File: src/rtl/dmem_arbiter_pkg.sv
// Shared configuration for the data-RAM arbiter: widths, store-size codes,
// response owner tags and a saturating counter helper.
package dmem_arbiter_pkg;

  localparam int XLEN = 32;

  localparam logic [2:0] NO_STORE = 3'b000;
  localparam logic [2:0] STORE_B  = 3'b001;
  localparam logic [2:0] STORE_H  = 3'b010;
  localparam logic [2:0] STORE_W  = 3'b011;

  localparam logic OWN_CPU = 1'b0;
  localparam logic OWN_DMA = 1'b1;

  function automatic logic [3:0] sat_inc(input logic [3:0] cnt, input logic [3:0] lim);
    if (cnt >= lim) begin
      return lim;
    end else begin
      return cnt + 4'd1;
    end
  endfunction

endpackage

File: src/rtl/dmem_rsp_pipe.sv
// Tracks the single load in flight and steers the RAM read word to the
// requester that issued it; the other requester always sees zero.
module dmem_rsp_pipe #(
  parameter int XLEN = 32
) (
  input  logic            clk,
  input  logic            rst_n,
  input  logic            i_issue_load,
  input  logic            i_issue_owner,
  input  logic [XLEN-1:0] i_ram_rdata,
  output logic            o_cpu_rvalid,
  output logic [XLEN-1:0] o_cpu_rdata,
  output logic            o_dma_rvalid,
  output logic [XLEN-1:0] o_dma_rdata
);
  import dmem_arbiter_pkg::*;

  logic r_rsp_valid;
  logic r_rsp_owner;
  logic w_live;

  // Owner is only overwritten by a real grant, so a dropped request cannot retag it.
  always_ff @(posedge clk) begin
    if (!rst_n) begin
      r_rsp_valid <= 1'b0;
      r_rsp_owner <= OWN_CPU;
    end else begin
      r_rsp_valid <= i_issue_load;
      r_rsp_owner <= i_issue_load ? i_issue_owner : r_rsp_owner;
    end
  end

  // A response registered just before reset is killed while reset is held.
  always_comb begin
    w_live       = r_rsp_valid & rst_n;
    o_cpu_rvalid = w_live & (r_rsp_owner == OWN_CPU);
    o_dma_rvalid = w_live & (r_rsp_owner == OWN_DMA);
    o_cpu_rdata  = o_cpu_rvalid ? i_ram_rdata : '0;
    o_dma_rdata  = o_dma_rvalid ? i_ram_rdata : '0;
  end

endmodule

File: src/rtl/dmem_arbiter.sv
// Single-port data-RAM arbiter between the CPU memory stage and a DMA/debug
// port, with anti-starvation for DMA and locked DMA bursts.
module dmem_arbiter #(
  parameter int XLEN       = dmem_arbiter_pkg::XLEN,
  parameter int STARVE_MAX = 4
) (
  input  logic            clk,
  input  logic            rst_n,
  input  logic            cpu_req,
  input  logic            cpu_we,
  input  logic [2:0]      cpu_size,
  input  logic [XLEN-1:0] cpu_addr,
  input  logic [XLEN-1:0] cpu_wdata,
  output logic            cpu_gnt,
  output logic            cpu_stall,
  output logic            cpu_rvalid,
  output logic [XLEN-1:0] cpu_rdata,
  input  logic            dma_req,
  input  logic            dma_we,
  input  logic [2:0]      dma_size,
  input  logic [XLEN-1:0] dma_addr,
  input  logic [XLEN-1:0] dma_wdata,
  input  logic            dma_lock,
  output logic            dma_gnt,
  output logic            dma_rvalid,
  output logic [XLEN-1:0] dma_rdata,
  output logic            ram_en,
  output logic            ram_we,
  output logic [2:0]      ram_size,
  output logic [XLEN-1:0] ram_addr,
  output logic [XLEN-1:0] ram_wdata,
  input  logic [XLEN-1:0] ram_rdata
);
  import dmem_arbiter_pkg::*;

  typedef enum logic [1:0] {
    ST_IDLE       = 2'd0,
    ST_CPU_PRI    = 2'd1,
    ST_DMA_LOCKED = 2'd2
  } state_e;

  localparam logic [3:0] STARVE_LIM = 4'(STARVE_MAX);

  state_e     r_state;
  logic [3:0] r_starve_cnt;
  logic       w_cpu_gnt;
  logic       w_dma_gnt;
  logic       w_issue_load;
  logic       w_issue_owner;

  // Grant decision; nothing is granted while reset is held.
  always_comb begin
    w_cpu_gnt = 1'b0;
    w_dma_gnt = 1'b0;
    if (!rst_n) begin
      w_cpu_gnt = 1'b0;
      w_dma_gnt = 1'b0;
    end else if (r_state == ST_DMA_LOCKED) begin
      w_dma_gnt = dma_req;
    end else if (cpu_req && dma_req) begin
      if (r_starve_cnt == STARVE_LIM) begin
        w_dma_gnt = 1'b1;
      end else begin
        w_cpu_gnt = 1'b1;
      end
    end else begin
      w_cpu_gnt = cpu_req;
      w_dma_gnt = dma_req;
    end
  end

  // Drive the RAM port from the winner; idle port reads as all zeros.
  always_comb begin
    ram_we    = 1'b0;
    ram_size  = 3'b000;
    ram_addr  = '0;
    ram_wdata = '0;
    if (w_cpu_gnt) begin
      ram_we    = cpu_we;
      ram_size  = cpu_size;
      ram_addr  = cpu_addr;
      ram_wdata = cpu_wdata;
    end else if (w_dma_gnt) begin
      ram_we    = dma_we;
      ram_size  = dma_size;
      ram_addr  = dma_addr;
      ram_wdata = dma_wdata;
    end else begin
      ram_we    = 1'b0;
      ram_size  = 3'b000;
      ram_addr  = '0;
      ram_wdata = '0;
    end
  end

  assign cpu_gnt       = w_cpu_gnt;
  assign dma_gnt       = w_dma_gnt;
  assign ram_en        = w_cpu_gnt | w_dma_gnt;
  assign cpu_stall     = cpu_req & ~w_cpu_gnt;
  assign w_issue_load  = (w_cpu_gnt & ~cpu_we) | (w_dma_gnt & ~dma_we);
  assign w_issue_owner = w_dma_gnt ? OWN_DMA : OWN_CPU;

  // Ownership FSM and DMA starvation counter.
  always_ff @(posedge clk) begin
    if (!rst_n) begin
      r_state      <= ST_IDLE;
      r_starve_cnt <= 4'd0;
    end else begin
      if (!dma_req || w_dma_gnt) begin
        r_starve_cnt <= 4'd0;
      end else if (w_cpu_gnt) begin
        r_starve_cnt <= sat_inc(r_starve_cnt, STARVE_LIM);
      end else begin
        r_starve_cnt <= r_starve_cnt;
      end

      if (w_dma_gnt && dma_lock) begin
        r_state <= ST_DMA_LOCKED;
      end else begin
        case (r_state)
          ST_DMA_LOCKED: begin
            if (!dma_lock || !dma_req) begin
              r_state <= ST_IDLE;
            end else begin
              r_state <= r_state;
            end
          end
          ST_IDLE, ST_CPU_PRI: begin
            if (w_cpu_gnt && dma_req) begin
              r_state <= ST_CPU_PRI;
            end else if (!cpu_req && !dma_req) begin
              r_state <= ST_IDLE;
            end else begin
              r_state <= r_state;
            end
          end
          default: r_state <= ST_IDLE;
        endcase
      end
    end
  end

  dmem_rsp_pipe #(
    .XLEN(XLEN)
  ) u_rsp_pipe (
    .clk          (clk),
    .rst_n        (rst_n),
    .i_issue_load (w_issue_load),
    .i_issue_owner(w_issue_owner),
    .i_ram_rdata  (ram_rdata),
    .o_cpu_rvalid (cpu_rvalid),
    .o_cpu_rdata  (cpu_rdata),
    .o_dma_rvalid (dma_rvalid),
    .o_dma_rdata  (dma_rdata)
  );

endmodule

File: config.mk
export PLATFORM = asap7
export DESIGN_NAME = dmem_arbiter
export DESIGN_NICKNAME = d
export VERILOG_FILES = /design/src/rtl/dmem_arbiter_pkg.sv /design/src/rtl/dmem_rsp_pipe.sv /design/src/rtl/dmem_arbiter.sv
export SDC_FILE = /design/constraint.sdc
export NUM_CORES = 1
export LEC_CHECK = 0
export BUFFER_PORTS_ARGS = -buffer_cell BUFx2_ASAP7_75t_R
export CAP_MARGIN = 20
export CORE_UTILIZATION = 31
export CORNER = TC
export CTS_BUF_LIST = BUFx8_ASAP7_75t_R
export DETAILED_ROUTE_END_ITERATION = 10
export GPL_TIMING_DRIVEN = 0
export PLACE_DENSITY = 0.84
export SLEW_MARGIN = 20
export SYNTH_ARGS = -nofsm -noshare
export SYNTH_HDL_FRONTEND = slang
export SYNTH_SLANG_ARGS = --single-unit
File: constraint.sdc
# times in ps, capacitances in fF
create_clock -name clk -period 260 [get_ports clk]
set_input_delay 26 -clock clk [delete_from_list [all_inputs] [get_ports clk]]
set_output_delay 26 -clock clk [all_outputs]
set_load 2 [all_outputs]
==> results of run 1 <==
## synth_stat cells
cell type | n | area (µm²)
AO22x2 | 68 | 9.91
AND2x2 | 65 | 5.69
BUFx2 | 14 | 1.02
INVx1 | 9 | 0.394
DFFHQNx1 | 7 | 2.04
BUFx6f | 6 | 0.875
AND3x1 | 4 | 0.350
AND5x1 | 2 | 0.233
AO21x1 | 2 | 0.175
AOI21x1 | 2 | 0.233
BUFx12f | 2 | 0.525
NAND2x1 | 2 | 0.175
OA211x2 | 2 | 0.233
OA21x2 | 2 | 0.204
AND4x1 | 1 | 0.102
AO22x1 | 1 | 0.131
AOI211x1 | 1 | 0.175
BUFx3 | 1 | 0.0875
INVx2 | 1 | 0.0583
MAJx2 | 1 | 0.131
NOR2x1 | 1 | 0.0875
OR3x1 | 1 | 0.0875
XOR2x2 | 1 | 0.160
## worst min path at each step
stage	startpoint	endpoint	slack, ps
CTS	dma_lock	r_state[1]	7
finish	dma_lock	r_state[1]	7
detailed placement	dma_lock	r_state[1]	52
global placement	dma_lock	r_state[1]	51
global route	dma_lock	r_state[1]	8
floorplan	dma_lock	r_state[1]	33
## cells by family (layout without fill, tap and decap cells)
group / after synthesis / in the layout / share of synthesized area (%)
adder cells (fa/ha/maj): 1 / 1 / 0.569
AND/OR/NAND/NOR: 76 / 76 / 29.1
buffers and inverters: 33 / 359 / 12.8
XOR/XNOR: 1 / 1 / 0.695
flip-flops: 7 / 7 / 8.84
AO/OA/AOI/OAI: 78 / 78 / 47.9
## through the flow
step	worst slack [ps]	hold slack [ps]	cell area [µm²]	instances	power [mW]
after floorplan	13.0	33.0	23.1	196	0.102
after global placement	-18.1	51.3	47.3	566	0.180
after detailed placement	-18.7	51.5	47.3	566	0.181
after CTS	-44.2	7.02	50.6	581	0.247
after global routing	-54.6	7.57	51.7	584	0.260
final	-47.0	7.47	51.7	584	0.252
## metal layers
| metal | vias to the layer above | GRT usage [%] |
|---|---|---|
| M1 | 1370 | - |
| M2 | 1635 | 21.4 |
| M3 | 412 | 24.5 |
| M4 | 170 | 12.1 |
| M5 | 0 | 7.29 |
| M6 | 0 | 0 |
| M7 | - | 0 |
## state kept, by name, indices dropped and copies added, names as in the netlist
register                flops
u_rsp_pipe.r_rsp_valid      1
r_state                     2
u_rsp_pipe.r_rsp_owner      1
r_starve_cnt                3
## area by class of cell
class	count	area, µm²
Buffer	23	2.89
Timing Repair Buffer	322	25.7
Tap cell	62	1.81
Fill cell	395	20.2
Sequential cell	7	2.04
Inverter	10	0.452
Clock buffer	3	0.525
Clock inverter	1	0.0437
Multi-Input combinational cell	156	18.3
## power by group through the flow
stage          Clock, mW  Combinational, mW  Sequential [mW]
2_1_floorplan          0             0.0670           0.0351
3_3_place_gp           0              0.145           0.0351
3_5_place_dp           0              0.146           0.0351
4_1_cts           0.0532              0.160           0.0343
5_1_grt           0.0548              0.171           0.0343
6_report          0.0529              0.165           0.0343
## timing repair
action	CTS	global route
cloned	3	2
pin swaps	3	0
setup endpoints to repair	100	113
gates resized for setup	61	18
setup buffers	8	1
==> impl_metrics.ini, run 1 <==
[layout]
num-nets-final = 696
drive_above_1_share_pct = 93.9
most-common-layout-cells = BUFx2 (282), AO22x2 (68), AND2x2 (65)
syn_to_final_growth_pct = 124
antenna_cells = 0
final_common_cell = BUFx2
final_core_utilization_pct = 71.9

[drt]
drc = 0
wl_m3_um = 527
vias = 3587
routed_wl_um = 1320
viasPerCell = 6.14
wl_m2_um = 368
dr.pass1.iters = 4
m4_length_um = 279
wl_per_cell_um = 2.27
highest_layer = M5
ant_nets = 0
first_iter_violations = 86

[worst_setup_path]
end_kind = primary output
startpoint = r_starve_cnt[0]
path_cells = INVx2 -> OR3x1 -> OA211x2 -> BUFx6f -> BUFx6f -> AO22x2 -> BUFx6f
rr_endpoint = u_rsp_pipe.r_rsp_valid
cp-start-kind = flip-flop
crit_buf_inv = 4
critical_path_class = reg2out
r2r_start = r_starve_cnt[0]
arrival_ps = 281
r2r_slack_ps = 37
cpMostUsedCell = BUFx6f
reg2reg_depth = 6
max_stage_delay_ps = 57
crit_end = ram_wdata[23]
crit_cells = 7
critPathMaxFanout = 5
path_delay_family = buffers and inverters
cp.required_ps = 234
crit_slowest_cell = DFFHQNx1

[sta]
fmax_mhz = 3260
finalSetupTns_ps = -3138
hold_viol = 0
fin_crit_ps = 307
setup_viol = 71
finClkSkew_ps = 0.664
fin_ws_ps = -47.0
fin_crit_sh_pct = 118
relSlewSlack_pct = 86.8
slew_violations = 0
rsz0062_at_grt = true
tightest_slew_ps = 42.2

[die]
rows = 31
die_w_um = 10.6
io_pins = 311
fp.dieH_um = 10.6
core_area_um2 = 71.9
initial_utilization_pct = 32.1
die_area_um2 = 113

[placed_design]
dp_hpwl_um = 1150
globalplace.congestion = 0.645
port_buffers = 308

[grt]
grt.total_usage_pct = 13.2
grt_pass1_wl_um = 1850
first_global_vias = 3608
overflow = 0
grt_max_degree = 11

[power_and_ir_drop]
irDropWorstVdd_uv = 1900
clkPwrFrac_pct = 21.0
combPwrFrac_pct = 65.5
p_seq_share_pct = 13.6
switching_share_pct = 30.7
p_switching_uw = 77.5
leakage_nw = 61.8
p_int_uw = 175
power_density_nw_per_um2 = 4880

[synthesis]
yosysSeqAreaShare_pct = 8.84
syn_area_um2 = 23.1
ys_types = 23
ys_seq_elements = 7
yosysWarnings = 1
synth_area_per_cell_um2 = 0.118
syn_nets = 369
netlist_instances = 196

[clock_tree]
clk_pin_slew_ps = 10
ctsLongestPathBuffers = 2
cts_buffers = 3
ctsRootBufferMaster = BUFx8
cts_tree = done
worstSkewPairLatency_ps = 41
h-tree-depth = 1
cts.sinks = 7
hold_buffers = 0

[hold_path]
min-delay-path-class = in2reg
whs_path_depth = 2

[run_status]
status = finished with violations
violations = negative setup slack

[run]
cap_violations = 0
(Power assumes the default switching activity.)
==> run 2: changes to the inputs <==
--- a/config.mk
+++ b/config.mk
@@ -5,14 +5,15 @@
 export SDC_FILE = /design/constraint.sdc
 export NUM_CORES = 1
 export LEC_CHECK = 0
+export ABC_AREA = 1
 export BUFFER_PORTS_ARGS = -buffer_cell BUFx2_ASAP7_75t_R
 export CAP_MARGIN = 20
-export CORE_UTILIZATION = 31
+export CORE_UTILIZATION = 34
 export CORNER = TC
 export CTS_BUF_LIST = BUFx8_ASAP7_75t_R
 export DETAILED_ROUTE_END_ITERATION = 10
 export GPL_TIMING_DRIVEN = 0
-export PLACE_DENSITY = 0.84
+export PLACE_DENSITY = 0.89
 export SLEW_MARGIN = 20
 export SYNTH_ARGS = -nofsm -noshare
 export SYNTH_HDL_FRONTEND = slang
==> constraint.sdc (replaced) <==
# times in ps, capacitances in fF
create_clock -name clk -period 370 [get_ports clk]
set_input_delay 37 -clock clk [delete_from_list [all_inputs] [get_ports clk]]
set_output_delay 37 -clock clk [all_outputs]
set_load 2 [all_outputs]
==> run 2 against run 1 <==
  * The flow now finishes without violations
  * Critical path depth fell by 1
  * Utilization fell by 1.8 points
  * Via count fell by 3.9%
  * Global-route usage fell by 1.2 points
  * Synthesized cell count rose by 5.6%
  * Count of clock-buffer cells in the layout did not move
  * Wire length fell by 15%
  * Cell count fell by 0.17%
  * Non-clock buffer count fell by 13
  * Hold slack improved by 11 ps
  * First-iteration DRC count fell by 43%
  * Sequential power fell by 30%
  * Largest cell class unchanged
==> impl_metrics.ini, run 2 <==
[grt]
overflow = 0
grt.total_usage_pct = 12.0
first_global_vias = 3586
grt_pass1_wl_um = 1720
grt_max_degree = 11

[hold_path]
min-delay-path-class = in2reg

[clock_tree]
worstSkewPairLatency_ps = 41
clk_pin_slew_ps = 10
cts-resized-gates = 0
h-tree-depth = 1
ctsRootBufferMaster = BUFx8
cts_buffers = 3
ctsLongestPathBuffers = 2
cts.sinks = 7
postCtsSetupRepairBufs = 0
hold_buffers = 0
cts_tree = done

[synthesis]
syn_area_um2 = 24.5
syn_nets = 380
netlist_instances = 207
yosysSeqAreaShare_pct = 8.35
yosys-top-cells-count = AO22x2 (68), AND2x2 (66), INVx1 (11)
synth_ff_type = DFFHQNx1
yosys.area_share.adder_pct = 0
ys_types = 25
yosysMostFrequentCell = AO22x2
synth-xor-area-share_pct = 0
ys_seq_elements = 7
async_flop_share_pct = 0
yosys-top-cells-area = AO22x2 (41%), AND2x2 (24%), DFFHQNx1 (8.3%)
synth_top_area_share_pct = 40.5
yosys.area_share.simple_pct = 32.1
yosysTopAreaCell = AO22x2
synth_area_per_cell_um2 = 0.118
yosysWarnings = 1
synth_comb_area_leader = compound AO/OA/AOI/OAI gates
synth-compound-area-share_pct = 46.8

[placed_design]
dp_slack_ps = 81.7
dp_hpwl_um = 1050
globalplace.congestion = 0.608
port_buffers = 310

[worst_setup_path]
critical_path_class = reg2out
cp.required_ps = 333
arrival_ps = 297
critPathMaxFanout = 10
end_kind = primary output
cp-start-kind = flip-flop

[die]
core_area_um2 = 70.5
io_pins = 311
fp.dieH_um = 10.5
initial_utilization_pct = 34.7
die_area_um2 = 110
die_w_um = 10.5
rows = 31

[drt]
drc = 0
first_iter_violations = 49
dr.pass1.iters = 3
wl_per_cell_um = 1.94
ant_nets = 0
vias = 3446
viasPerCell = 5.91
routed_wl_um = 1130

[sta]
fmax_mhz = 2990
finClkSkew_ps = 0.753
tightest_slew_ps = 89.7
slew_violations = 0
relSlewSlack_pct = 72.0
hold_slack_ps = 18.8
finalSetupTns_ps = 0
fin_crit_sh_pct = 90.3
rsz0062_at_grt = false
setup_viol = 0
fin_ws_ps = 36.1
fin_crit_ps = 334
hold_viol = 0

[layout]
final_core_utilization_pct = 70.1
most-common-layout-cells = BUFx2 (315), AO22x2 (68), AND2x2 (66)
largestRegisters = r_starve_cnt x3, r_state x2
top_register = r_starve_cnt
largest_reg_flops = 3
drive_above_1_share_pct = 91.4
antenna_cells = 0
syn_to_final_growth_pct = 102
num-nets-final = 695
final_common_cell = BUFx2

[power_and_ir_drop]
design_power_total_uw = 163
p_int_uw = 111
power_density_nw_per_um2 = 3300
p_seq_share_pct = 14.7
switching_share_pct = 31.6
p_switching_uw = 51.5
clkPwrFrac_pct = 22.8
combPwrFrac_pct = 62.5
leakage_nw = 55.0
irDropWorstVdd_uv = 1020

[run_status]
status = finished clean

[run]
cap_violations = 0
run 2: kinds of logic (layout without fill, tap and decap cells):
group           Yosys count  in the layout
flops                     7              7
simple gates             83             83
compound gates           82             82
buf+inv                  35            349
run 2: path summary, 6_finish.rpt:
check                               from                      to  slack [ps]  cells past startpoint
hold reg to reg   u_rsp_pipe.r_rsp_owner  u_rsp_pipe.r_rsp_owner          65                      1
hold / removal                  dma_lock              r_state[1]          19                      2
setup / recovery         r_starve_cnt[2]            ram_addr[11]          36                      6
setup reg to reg         r_starve_cnt[2]              r_state[1]         134                      5
run 2: layout make-up:
| class | count | area (µm²) |
|---|---|---|
| Fill cell | 406 | 21.1 |
| Timing Repair Buffer | 310 | 22.6 |
| Inverter | 13 | 0.612 |
| Sequential cell | 7 | 2.04 |
| Tap cell | 62 | 1.81 |
| Multi-Input combinational cell | 165 | 19.3 |
| Clock inverter | 1 | 0.0437 |
| Buffer | 22 | 2.49 |
| Clock buffer | 3 | 0.525 |
run 2: critical path: stages (launching register included):
cell and delay (ps):
DFFHQNx1 71, INVx1 27, NAND3x1 17, AOI21x1 47
BUFx3 42, AO22x2 27, BUFx2 21
run 2: power groups by stage:
stage	logic [mW]	registers, mW	clock network, mW
CTS	0.103	0.0239	0.0371
finish	0.102	0.0239	0.0371
global placement	0.101	0.0244	0
global route	0.106	0.0239	0.0376
floorplan	0.0464	0.0244	0
detailed placement	0.102	0.0244	0
run 2: through the flow:
stage	instance area, µm²	instances
after detailed placement	48.9	579
after floorplan	24.5	207
after global placement	48.9	579
after global routing	49.4	583
after CTS	49.4	583
final	49.4	583
run 2: metal layers:
layer,GRT usage (%),routed length (µm),up-vias
M7,0,0,-
M6,0,0,0
M5,7.34,126,0
M4,8.56,213,154
M3,22.5,467,362
M2,20.9,322,1560
M1,-,-,1370
